File: config.mk
export PLATFORM = asap7
export DESIGN_NAME = inst_fetch_unit_flat
export DESIGN_NICKNAME = d
export VERILOG_FILES = /design/src/rtl/fetch_pkg.sv /design/src/rtl/inst_fetch_unit_if.sv /design/src/rtl/fetch_fifo.sv /design/src/rtl/inst_fetch_unit.sv /design/src/flat_wrapper.sv
export SDC_FILE = /design/constraint.sdc
export NUM_CORES = 1
export LEC_CHECK = 0
export BUFFER_PORTS_ARGS = -buffer_cell BUFx2_ASAP7_75t_R
export CORE_MARGIN = 2
export CORE_UTILIZATION = 55
export CORNER = TC
export CTS_CLUSTER_DIAMETER = 10
export CTS_CLUSTER_SIZE = 16
export DETAILED_ROUTE_END_ITERATION = 6
export GPL_ROUTABILITY_DRIVEN = 0
export PLACE_DENSITY = 0.78
export SETUP_SLACK_MARGIN = 40.0
export SYNTH_ARGS = -nofsm -noshare
export SYNTH_HDL_FRONTEND = slang
export SYNTH_HIERARCHICAL = 1
export SYNTH_MINIMUM_KEEP_SIZE = 0
export SYNTH_SLANG_ARGS = --single-unit
File: constraint.sdc
# times in ps, capacitances in fF
create_clock -name clk -period 490 [get_ports clk]
set_input_delay 98 -clock clk [delete_from_list [all_inputs] [get_ports clk]]
set_output_delay 98 -clock clk [all_outputs]
set_load 5 [all_outputs]
File: src/rtl/fetch_pkg.sv
// Shared types and constants for the instruction fetch front end.
package fetch_pkg;

  localparam int XLEN = 32;
  localparam logic [XLEN-1:0] NOP_INST = 32'h0000_0013;
  localparam logic [XLEN-1:0] DEFAULT_RESET_PC = 32'h0000_0000;

  typedef struct packed {
    logic [XLEN-1:0] pc;
    logic [XLEN-1:0] inst;
  } fetch_entry_t;

  // Fetch addresses are always word aligned; the low two bits are dropped.
  function automatic logic [XLEN-1:0] word_align(input logic [XLEN-1:0] addr);
    return addr & ~32'h3;
  endfunction

endpackage

File: src/rtl/inst_fetch_unit_if.sv
// Memory request/response channel, decoder handshake and redirect port of the fetch unit.
interface inst_fetch_unit_if;
  import fetch_pkg::*;

  logic            imem_req_valid;
  logic            imem_req_ready;
  logic [XLEN-1:0] imem_req_addr;
  logic            imem_rsp_valid;
  logic [XLEN-1:0] imem_rsp_data;
  logic            inst_valid;
  logic            inst_ready;
  logic [XLEN-1:0] inst;
  logic [XLEN-1:0] inst_pc;
  logic            redirect_valid;
  logic [XLEN-1:0] redirect_pc;

  modport master (
    output imem_req_valid, imem_req_addr, inst_valid, inst, inst_pc,
    input  imem_req_ready, imem_rsp_valid, imem_rsp_data, inst_ready,
           redirect_valid, redirect_pc
  );

  modport slave (
    input  imem_req_valid, imem_req_addr, inst_valid, inst, inst_pc,
    output imem_req_ready, imem_rsp_valid, imem_rsp_data, inst_ready,
           redirect_valid, redirect_pc
  );
endinterface

File: src/rtl/fetch_fifo.sv
// Small synchronous FIFO with flush; head is read straight from storage.
module fetch_fifo
  import fetch_pkg::*;
#(
  parameter int  DEPTH = 2,
  parameter type T     = fetch_entry_t
) (
  input  logic                   clk,
  input  logic                   rst_n,
  input  logic                   flush,
  input  logic                   push,
  input  T                       push_data,
  input  logic                   pop,
  output T                       head,
  output logic [$clog2(DEPTH):0] count
);
  localparam int AW = $clog2(DEPTH);
  localparam int CW = AW + 1;

  T              mem [DEPTH];
  logic [AW-1:0] rd_ptr;
  logic [AW-1:0] wr_ptr;
  logic          do_push;
  logic          do_pop;

  assign do_push = push && (count != CW'(DEPTH));
  assign do_pop  = pop && (count != '0);
  assign head    = mem[rd_ptr];

  // NOTE: flush outranks push and pop, so nothing written in a flush cycle survives.
  always_ff @(posedge clk or negedge rst_n) begin
    if (!rst_n) begin
      rd_ptr <= '0;
      wr_ptr <= '0;
      count  <= '0;
    end else if (flush) begin
      rd_ptr <= '0;
      wr_ptr <= '0;
      count  <= '0;
    end else begin
      if (do_push) wr_ptr <= wr_ptr + 1'b1;
      if (do_pop)  rd_ptr <= rd_ptr + 1'b1;
      count <= count + CW'(do_push) - CW'(do_pop);
    end
  end

  // NOTE: storage has no reset; the count alone decides which entries are live.
  always_ff @(posedge clk) begin
    if (do_push && !flush) mem[wr_ptr] <= push_data;
  end

endmodule

File: src/rtl/inst_fetch_unit.sv
// Fetch front end: PC, credit-limited memory requests, in-order response buffer, redirect flush.
module inst_fetch_unit
  import fetch_pkg::*;
#(
  parameter logic [XLEN-1:0] RESET_PC = DEFAULT_RESET_PC,
  parameter int              DEPTH    = 2
) (
  input logic               clk,
  input logic               rst_n,
  inst_fetch_unit_if.master bus
);
  localparam int CW = $clog2(DEPTH) + 1;

  logic [XLEN-1:0] pc;
  logic [CW-1:0]   drop_cnt;
  logic [CW-1:0]   outstanding;
  logic [CW-1:0]   fifo_count;
  logic [XLEN-1:0] inflight_addr;
  fetch_entry_t    rsp_entry;
  fetch_entry_t    head;
  logic            req_fire;
  logic            rsp_keep;
  logic            inst_fire;

  assign bus.imem_req_valid = ({1'b0, outstanding} + {1'b0, fifo_count}) < (CW+1)'(DEPTH);
  assign bus.imem_req_addr  = pc;

  assign req_fire  = bus.imem_req_valid && bus.imem_req_ready;
  assign rsp_keep  = bus.imem_rsp_valid && (drop_cnt == '0);
  assign inst_fire = bus.inst_valid && bus.inst_ready;
  assign rsp_entry = '{pc: inflight_addr, inst: bus.imem_rsp_data};

  // Addresses of requests still waiting for their response, oldest first.
  fetch_fifo #(.DEPTH(DEPTH), .T(logic [XLEN-1:0])) u_inflight (
    .clk       (clk),
    .rst_n     (rst_n),
    .flush     (1'b0),
    .push      (req_fire),
    .push_data (pc),
    .pop       (bus.imem_rsp_valid),
    .head      (inflight_addr),
    .count     (outstanding)
  );

  fetch_fifo #(.DEPTH(DEPTH), .T(fetch_entry_t)) u_inst_buf (
    .clk       (clk),
    .rst_n     (rst_n),
    .flush     (bus.redirect_valid),
    .push      (rsp_keep),
    .push_data (rsp_entry),
    .pop       (inst_fire),
    .head      (head),
    .count     (fifo_count)
  );

  assign bus.inst_valid = (fifo_count != '0);
  assign bus.inst       = bus.inst_valid ? head.inst : NOP_INST;
  assign bus.inst_pc    = bus.inst_valid ? head.pc   : RESET_PC;

  // On redirect every request still in flight after this edge belongs to the old path.
  always_ff @(posedge clk or negedge rst_n) begin
    if (!rst_n) begin
      pc       <= RESET_PC;
      drop_cnt <= '0;
    end else if (bus.redirect_valid) begin
      pc       <= word_align(bus.redirect_pc);
      drop_cnt <= outstanding + CW'(req_fire) - CW'(bus.imem_rsp_valid);
    end else begin
      if (req_fire) pc <= pc + 32'd4;
      if (bus.imem_rsp_valid && (drop_cnt != '0)) drop_cnt <= drop_cnt - 1'b1;
    end
  end

endmodule

File: src/flat_wrapper.sv
// flat-port wrapper written by rule: the top's interface ports become plain ports
module inst_fetch_unit_flat import fetch_pkg::*;
#(
  parameter logic [XLEN-1:0] RESET_PC = DEFAULT_RESET_PC,
  parameter int              DEPTH    = 2
)
  (clk, rst_n, bus_imem_req_valid, bus_imem_req_addr, bus_inst_valid, bus_inst, bus_inst_pc, bus_imem_req_ready, bus_imem_rsp_valid, bus_imem_rsp_data, bus_inst_ready, bus_redirect_valid, bus_redirect_pc);
  inst_fetch_unit_if bus_i ();
  input logic clk;
  input logic rst_n;
  output wire logic [$bits(bus_i.imem_req_valid)-1:0] bus_imem_req_valid;
  output wire logic [$bits(bus_i.imem_req_addr)-1:0] bus_imem_req_addr;
  output wire logic [$bits(bus_i.inst_valid)-1:0] bus_inst_valid;
  output wire logic [$bits(bus_i.inst)-1:0] bus_inst;
  output wire logic [$bits(bus_i.inst_pc)-1:0] bus_inst_pc;
  input wire logic [$bits(bus_i.imem_req_ready)-1:0] bus_imem_req_ready;
  input wire logic [$bits(bus_i.imem_rsp_valid)-1:0] bus_imem_rsp_valid;
  input wire logic [$bits(bus_i.imem_rsp_data)-1:0] bus_imem_rsp_data;
  input wire logic [$bits(bus_i.inst_ready)-1:0] bus_inst_ready;
  input wire logic [$bits(bus_i.redirect_valid)-1:0] bus_redirect_valid;
  input wire logic [$bits(bus_i.redirect_pc)-1:0] bus_redirect_pc;
  assign bus_imem_req_valid = bus_i.imem_req_valid;
  assign bus_imem_req_addr = bus_i.imem_req_addr;
  assign bus_inst_valid = bus_i.inst_valid;
  assign bus_inst = bus_i.inst;
  assign bus_inst_pc = bus_i.inst_pc;
  assign bus_i.imem_req_ready = bus_imem_req_ready;
  assign bus_i.imem_rsp_valid = bus_imem_rsp_valid;
  assign bus_i.imem_rsp_data = bus_imem_rsp_data;
  assign bus_i.inst_ready = bus_inst_ready;
  assign bus_i.redirect_valid = bus_redirect_valid;
  assign bus_i.redirect_pc = bus_redirect_pc;
  inst_fetch_unit #(.RESET_PC(RESET_PC), .DEPTH(DEPTH)) u_core (.clk(clk), .rst_n(rst_n), .bus(bus_i));
endmodule
==> reports/metrics.cfg, run 1 <==
[outcome]
status=finished clean

[floorplanning]
initial_core_util=0.5645
die_w_um=21.67
fp-row-count=64
io_pins=168
die_y_um=21.67
core_area_um2=304.2
dieArea_um2=469.5

[run]
maxCapViolations=0

[logic_synthesis]
synth_comb_area_leader=compound AO/OA/AOI/OAI gates
synth.distinct_cells=40
synth-xor-area-share=0.01877
synthAdderAreaFrac=0
syn_area_um2=171.7
synth_warnings=35
ys_seq_elements=232
avgSynthCellArea_um2=0.1267
netlist_instances=1355
synth-compound-area-share=0.2512
yosys.area_share.simple=0.2077
yosysSeqAreaShare=0.4144

[sta]
slew_headroom=0.3484
setup_viol=0
finClkSkew_ps=7.256
min_period_ps=427.5
hold_slack_ps=22.71
fin_crit_sh=0.8725
drv_slew=0
setup_tns_ps=0
hold_violations=0
timing.fmax_ghz=2.339
rsz0062_at_grt=no
worst_pin_slew_ps=208.5

[finish]
fillers=1675
n_antenna_cell=0
drive_gt1_frac=0.3808
seqCellArea_um2=71.15
num-nets-final=1584
instances_no_fill=1646
area_growth_pct=8.525
multiInputGateArea_um2=82.30

[global_routing]
overflow=0
grt_pass1_wl_um=5445
grt_pass1_vias=10310
grt.total_usage=0.08610
grt_start_max_net_pins=67

[place]
dpl.hpwl_um=2445
dpl.cell_count=1612
port_buffers=163

[clock_network]
holdBufCountCts=0
cts_root_buf=BUFx4
clkLatencyLatePin_ps=93
cts_sinks=232
clk_pin_slew_ps=21
cts_made_buffers=18
cts.path.max_buffers=3
cts_tree=done
cts_htree_levels=1

[worst_hold_path]
hp-start=bus_redirect_pc[15]
min_to=u_core/bus.imem_req_addr[15]
hold_class=input port to register
min_path_cells=2

[pwr]
vdd_ir_drop_max_mv=3.067
p_int_mw=1.531
switchingPower_mw=0.7286
pwr-share-clk=0.135
p_leak_nw=156.9
switching_share=0.3224
comb_power_share=0.390
pwr-share-seq=0.475
power_density_nw_per_um2=12130
power.total_mw=2.260

[setup_path]
start_kind=register
path_max_fanout=41
r2r_slack_ps=69
arrival_ps=330
critPathCaptureType=primary output
worstRegToRegCells=9
r2r_start=u_core/u_inflight/count[1]
worstPathRequired_ps=392
worst-setup-path-type=register to primary output
rr_endpoint=u_core/u_inflight/mem[1][6]

[routing]
wl_per_cell_um=2.144
drtIter0Drc=264
ant_nets=0
first_pass_iters=4
drt_wl_total_um=3529
drcViolationCount=0
vias_per_cell=7.162
via_count=11788

## cell usage after synthesis, drive strengths merged
master	instances	area share
TIELO	1	0.00025
NAND2	108	0.055
DFFHQN	192	0.33
INV	181	0.047
NOR3	2	0.0019
NOR2	7	0.0036
AO21	222	0.12
AOI211	3	0.0031
AND3	133	0.068
AOI21	63	0.043
DFFASRHQN	40	0.088
AO211	1	0.0014
XOR2	3	0.0028
AO31	2	0.0027
OA211	10	0.0068
AO22	4	0.0031
OA21	104	0.062
OAI21	8	0.0054
OR2	11	0.0056
TIEHI	3	0.00076
BUF	101	0.060
OR5	8	0.0054
AND4	4	0.0024
OR3	18	0.0092
XNOR2	17	0.016
AND2	88	0.045
OAI22	1	0.00085
AO221	1	0.00085
OR4	19	0.011
## sequential cells by signal (all words and copies together) (netlist names)
name	cells
u_core/u_inst_buf/count	2
u_core/u_inst_buf/mem	128
u_core/bus.imem_req_addr	30
u_core/u_inflight/count	2
u_core/u_inst_buf/wr_ptr	1
u_core/drop_cnt	2
u_core/u_inflight/mem	64
u_core/u_inst_buf/rd_ptr	1
u_core/u_inflight/wr_ptr	1
u_core/u_inflight/rd_ptr	1
## stage by stage
| step | cell area, um^2 | utilization | worst slack, ps |
|---|---|---|---|
| 4_1_cts | 185.6 | 0.6101 | 42.98 |
| 2_1_floorplan | 173.6 | - | 112.2 |
| 3_3_place_gp | 181.6 | 0.5970 | 47.64 |
| 5_1_grt | 186.3 | 0.6126 | 45.99 |
| 6_report | 186.3 | 0.6126 | 62.47 |
| 3_5_place_dp | 181.6 | 0.5970 | 42.54 |
## worst max-delay path, cell delays in order, from the launching register on
cell	delay (ps)
DFFASRHQNx1	61
BUFx6f	25
BUFx10	31
NAND2x1	27
OA21x2	26
AND2x2	19
BUFx2	27
## cell type report
class / instances / share of cell area
Tap cell: 128 / 0.02003
Tie cell: 48 / 0.01127
Timing Repair inverter: 1 / 0.0003130
Clock buffer: 23 / 0.01823
Sequential cell: 232 / 0.3818
Multi-Input combinational cell: 838 / 0.4417
Timing Repair Buffer: 194 / 0.08239
Inverter: 181 / 0.04366
Clock inverter: 1 / 0.0006259
## worst max-delay path by stage
| stage | startpoint | end | slack, ps | depth (start not counted) |
|---|---|---|---|---|
| 6_report | u_core/u_inst_buf/rd_ptr | bus_inst_pc[7] | 62 | 6 |
| 5_1_grt | u_core/u_inst_buf/count[0] | bus_inst[30] | 46 | 6 |
| 4_1_cts | u_core/u_inflight/count[1] | u_core/u_inflight/mem[1][11] | 43 | 9 |
| 3_5_place_dp | u_core/u_inflight/count[1] | u_core/u_inflight/mem[1][7] | 43 | 9 |
| 3_3_place_gp | u_core/u_inflight/count[1] | u_core/u_inflight/mem[1][8] | 48 | 9 |
| 2_1_floorplan | u_core/u_inflight/count[1] | u_core/u_inflight/mem[0][13] | 112 | 9 |
## power groups by stage
stage | registers, mW | logic, mW | clock network (mW)
final | 1.07 | 0.882 | 0.305
after global routing | 1.09 | 0.928 | 0.326
after CTS | 1.07 | 0.880 | 0.310
after detailed placement | 1.10 | 0.873 | 0
after global placement | 1.09 | 0.863 | 0
after floorplan | 1.09 | 0.783 | 0
## placed cells by master, fill, tap and decap left out, types with 6 or more instances in the layout
cell type / n
AND2x2: 87
AND3x1: 133
AO21x1: 112
AO21x2: 110
AOI21x1: 63
BUFx2: 167
BUFx3: 20
BUFx6f: 9
BUFx8: 16
DFFASRHQNx1: 40
DFFHQNx1: 192
INVx1: 173
INVx2: 6
NAND2x1: 105
NOR2x1: 6
OA211x2: 11
OA21x2: 104
OAI21x1: 8
OR2x2: 11
OR3x1: 18
OR4x1: 18
OR5x1: 8
TIEHIx1: 40
TIELOx1: 8
XNOR2x2: 16
## metal layers
layer  vias to the layer above  routed length (um)  global-route usage  part of all wire
M6                           0                   0                   0                 0
M3                         683                1605              0.1618              0.45
M5                           0                  92             0.01562             0.026
M1                        4718                   -                   -                 -
M7                           -                   0                   0                 0
M2                        6291                1449              0.2108              0.41
M4                          96                 382             0.03164              0.11
## timing repair
item | 4_1_cts | 5_1_grt
gates cloned | 1 | 1
setup endpoints to repair | 63 | 80
pin swaps | 0 | 1
resized for setup | 4 | 3
setup buffers | 3 | 5
## kinds of logic (layout without fill, tap and decap cells)
logic type / after synthesis / after routing
DFF: 232 / 232
xor gates and xnor gates: 20 / 20
buffers and inverters: 282 / 400
other: 4 / 48
AOI/OAI and AO/OA: 419 / 420
and+or+nand+nor: 398 / 398
No activity file was read; power rests on OpenSTA's default activity.
==> run 2, diff against run 1 <==
- BUFFER_PORTS_ARGS: -buffer_cell BUFx2_ASAP7_75t_R -> default
- DONT_BUFFER_PORTS: default -> 1
- PLACE_DENSITY: 0.78 -> 0.73
==> run 2 against run 1 <==
Die area is the same. Register-to-register slack lost 8 ps. Global-route usage shrank 0.15 points. Combinational power shrank 5.8%. Sequential power is essentially flat. Count of clock-buffer cells in the layout is the same. Maximum frequency shrank 9.2%.
==> reports/metrics.cfg, run 2 (synthesized netlist as in run 1, its figures left out) <==
[pwr]
vdd_ir_drop_max_mv=3.160
switching_share=0.3243
p_leak_nw=143.0
power.total_mw=2.218
pwr-share-clk=0.139
switchingPower_mw=0.7191
comb_power_share=0.375
pwr-share-seq=0.486
power_density_nw_per_um2=12630
p_int_mw=1.498

[finish]
largest_reg_flops=128
instances_no_fill=1488
num-nets-final=1426
layout_common_cells=DFFHQNx1, INVx1, AND3x1
layout_commonest_cell=DFFHQNx1
max_flop_register=u_core/u_inst_buf/mem
n_antenna_cell=0
final_cell_area_um2=175.6
final_util=0.5773
area_growth_pct=2.267
fillers=1622
drive_gt1_frac=0.3162

[routing]
via_count=11023
first_pass_iters=5
vias_per_cell=7.408
drtIter0Drc=259
drcViolationCount=0
ant_nets=0
wl_m4_um=405
wl_m2_um=1431
drt_wl_total_um=3499
wl_m3_um=1572
wl_per_cell_um=2.351

[setup_path]
arrival_ps=373
critPathCaptureType=primary output
start_kind=register
worst-setup-path-type=register to primary output
worstPathRequired_ps=392
crit_start=u_core/u_inst_buf/rd_ptr
path_max_fanout=48
r2r_start=u_core/u_inflight/count[1]
r2r_slack_ps=61

[worst_hold_path]
hp-start=bus_redirect_pc[15]
hold_class=input port to register

[floorplanning]
dieArea_um2=469.5
io_pins=168
initial_core_util=0.5645
die_w_um=21.67
die_y_um=21.67
fp-row-count=64
core_area_um2=304.2

[clock_network]
cts_root_buf=BUFx4
cts_htree_levels=1
cts_made_buffers=18
cts_sinks=232
clk_pin_slew_ps=21
cts_tree=done
cts.path.max_buffers=3
clkLatencyLatePin_ps=93

[sta]
drv_slew=0
hold_violations=0
min_period_ps=470.6
setup_tns_ps=0
slew_headroom=0.1884
setup_slack_ps=19.35
timing.fmax_ghz=2.125
hold_slack_ps=6.828
fin_crit_sh=0.9605
rsz0062_at_grt=no
worst_pin_slew_ps=259.7
setup_viol=0
finClkSkew_ps=7.679

[run]
maxCapViolations=0

[place]
pre_cts_ws_ps=75.98
dpl.hpwl_um=2328
dpl.cell_count=1442
placed_cell_area_um2=168.9
port_buffers=0

[global_routing]
grt_pass1_wl_um=5274
grt.total_usage=0.08457
overflow=0
grt_start_max_net_pins=130
grt_pass1_vias=9591

[outcome]
status=finished clean

==> run 2: area by class of cell <==
type	count	area [um^2]	area share
multi-input combinational	837	82.77	0.4714
sequential	232	71.15	0.4052
inverter	181	8.121	0.04625
timing repair buffer	38	4.010	0.02283
tap	128	3.732	0.02126
clock buffer	23	3.397	0.01935
tie	48	2.100	0.01196
clock inverter	1	0.3208	0.001827
==> run 2: timing repair <==
action	4_1_cts	5_1_grt
hold endpoints to repair	42	14
gates cloned	0	1
endpoints found under the setup margin	43	55
gates resized for setup	2	18
hold buffers	3	14
setup buffers	1	3
==> run 2: metal layers <==
layer / vias to the layer above / share of wire / track usage
M2: 5898 / 0.41 / 0.1987
M6: 0 / 0 / 0
M3: 621 / 0.45 / 0.1595
M1: 4399 / - / -
M5: 0 / 0.025 / 0.01495
M7: - / 0 / 0
M4: 105 / 0.12 / 0.04002
==> run 2: power by group through the flow <==
stage / clock [mW] / combinational (mW) / sequential [mW]
5_1_grt: 0.326 / 0.877 / 1.09
3_5_place_dp: 0 / 0.819 / 1.10
2_1_floorplan: 0 / 0.783 / 1.09
6_report: 0.308 / 0.831 / 1.08
4_1_cts: 0.311 / 0.826 / 1.07
3_3_place_gp: 0 / 0.811 / 1.09
==> run 2: worst max-delay path, cell delays in order, from the launching register on <==
cell         delay, ps
DFFASRHQNx1         80
BUFx24              41
NAND2x1             42
OA21x2              28
AND2x2              30
==> run 2: final timing paths <==
check | end | cells after the start
min in group asynchronous | u_core/bus.imem_req_addr[4] | 1
max in group asynchronous | u_core/u_inst_buf/count[1] | 1
setup / recovery | bus_inst_pc[0] | 4
setup reg to reg | u_core/u_inflight/mem[1][3] | 9
hold / removal | u_core/bus.imem_req_addr[15] | 1
hold reg to reg | u_core/u_inst_buf/mem[1][6] | 2
==> run 3, diff against run 2 <==
--- a/constraint.sdc
+++ b/constraint.sdc
@@ -4,2 +4,2 @@
 set_output_delay 98 -clock clk [all_outputs]
-set_load 5 [all_outputs]
+set_load 2 [all_outputs]
==> run 3 against run 2 <==
Die area did not move. Clock skew is 0.89 ps higher. Flip-flop and latch count unchanged. Final cell count decreased by 0.47%. Routed wire length is 1.2% lower. Clock power hardly changed. Sequential share of layout area increased by 0.38 points. Largest cell class unchanged.
==> reports/metrics.cfg, run 3 (synthesized netlist as in run 1, its figures left out) <==
[outcome]
status=finished clean

[sta]
hold_violations=0
setup_viol=0
timing.fmax_ghz=2.333
finClkSkew_ps=8.571
fin_crit_sh=0.8749
setup_slack_ps=61.30
slew_headroom=0.3141
drv_slew=0
rsz0062_at_grt=no
worst_pin_slew_ps=219.5
setup_tns_ps=0
min_period_ps=428.7

[global_routing]
grt_start_max_net_pins=130
grt.total_usage=0.08511
grt_pass1_vias=9673
grt_pass1_wl_um=5318
overflow=0

[floorplanning]
io_pins=168
fp-row-count=64
die_w_um=21.67
die_y_um=21.67
dieArea_um2=469.5
core_area_um2=304.2
initial_core_util=0.5645

[setup_path]
cpLargestDelayFamily=buffers and inverters
worstPathRequired_ps=392
arrival_ps=331
start_kind=register
path_max_fanout=38
critPathSlowestCell=DFFASRHQNx1
worst-setup-path-type=register to primary output
max_stage_delay_ps=64
path_cells=INVx1 -> NOR2x2 -> INVx2 -> BUFx4f -> AND2x2
crit_buf_inv=3
critPathCaptureType=primary output

[finish]
layout_commonest_cell=DFFHQNx1
drive_gt1_frac=0.3030
n_antenna_cell=0
num-nets-final=1419
max_flop_register=u_core/u_inst_buf/mem
area_growth_pct=1.324
layout_common_cells=DFFHQNx1, INVx1, AND3x1
largest_reg_flops=128

[routing]
drt_wl_total_um=3456
vias_per_cell=7.347
via_count=10881
drcViolationCount=0
wl_per_cell_um=2.334
drtIter0Drc=247
first_pass_iters=4
ant_nets=0

[pwr]
p_int_mw=1.492
comb_power_share=0.362
vdd_ir_drop_max_mv=2.728
pwr-share-seq=0.496
pwr-share-clk=0.142
switching_share=0.3098
power_density_nw_per_um2=12430
switchingPower_mw=0.6700
p_leak_nw=140.8

[clock_network]
clk_pin_slew_ps=23
cts_made_buffers=18
cts_tree=done
clkLatencyLatePin_ps=94
cts_sinks=232
cts.path.max_buffers=3
cts_root_buf=BUFx4
cts_htree_levels=1

[place]
port_buffers=0
pre_cts_ws_ps=73.25
dpl.hpwl_um=2404

[worst_hold_path]
hold_class=input port to register

[run]
maxCapViolations=0

-- run 3: worst register-to-register path, stage by stage, from the launching register on --
cell and delay (ps):
DFFASRHQNx1 78, INVx1 34, AO211x2 40, INVx2 16
NAND2x1 19, INVx2 27, OA211x2 56, NAND2x1 42
BUFx3 55, AO21x2 37
-- run 3: timing repair --
item / CTS / global route
gates resized for setup: 2 / 1
hold buffers: 2 / 3
cloned: 0 / 0
setup endpoints to repair: 43 / 5
pin swaps: 0 / 0
setup buffers: 4 / 1
hold endpoints to repair: 41 / 3
-- run 3: layout make-up --
class | instances | area, um^2
well taps | 128 | 3.732
fillers | 1690 | 130.2
clock buffers | 23 | 3.397
clock inverters | 1 | 0.3208
multi-input cells | 837 | 82.07
repair buffers | 31 | 3.135
flip-flops and latches | 232 | 71.15
inverters | 181 | 8.077
tie cells | 48 | 2.100
-- run 3: power groups by stage --
stage,Combinational [mW],Clock (mW),Sequential [mW]
after global placement,0.770,0,1.09
after floorplan,0.741,0,1.09
after global routing,0.830,0.327,1.08
after detailed placement,0.778,0,1.10
final,0.784,0.306,1.07
after CTS,0.785,0.311,1.07
-- run 3: worst paths after layout --
kind	start	end	slack, ps	depth (start not counted)
worst max register to register	u_core/u_inflight/count[1]	u_core/u_inflight/mem[0][25]	75	9
worst max-delay path	u_core/u_inst_buf/count[1]	bus_inst[29]	61	5
worst min-delay path	bus_redirect_pc[26]	u_core/bus.imem_req_addr[26]	5	2
worst min register to register	u_core/u_inst_buf/mem[1][59]	u_core/u_inst_buf/mem[1][59]	65	2
max in group asynchronous	rst_n	u_core/bus.imem_req_addr[27]	413	1
min in group asynchronous	rst_n	u_core/bus.imem_req_addr[6]	33	1
-- run 3: metrics by stage --
stage | util | cells | hold slack (ps) | cell area, um^2 | total power, mW
after detailed placement | 0.5566 | 1447 | 64.79 | 169.3 | 1.877
final | 0.5719 | 1481 | 4.900 | 174.0 | 2.163
after floorplan | - | 1399 | 63.47 | 173.6 | 1.827
after global placement | 0.5566 | 1447 | 64.70 | 169.3 | 1.865
after CTS | 0.5707 | 1477 | 1.838 | 173.6 | 2.170
after global routing | 0.5719 | 1481 | 0.05920 | 174.0 | 2.241
-- run 3: per-layer routing --
| layer | up-vias | global-route usage | share of wire | wire (um) |
|---|---|---|---|---|
| M7 | - | 0 | 0 | 0 |
| M6 | 0 | 0 | 0.00058 | 2 |
| M5 | 2 | 0.01495 | 0.028 | 97 |
| M4 | 101 | 0.04043 | 0.11 | 384 |
| M3 | 574 | 0.1627 | 0.45 | 1571 |
| M2 | 5820 | 0.1973 | 0.40 | 1399 |
| M1 | 4384 | - | - | - |
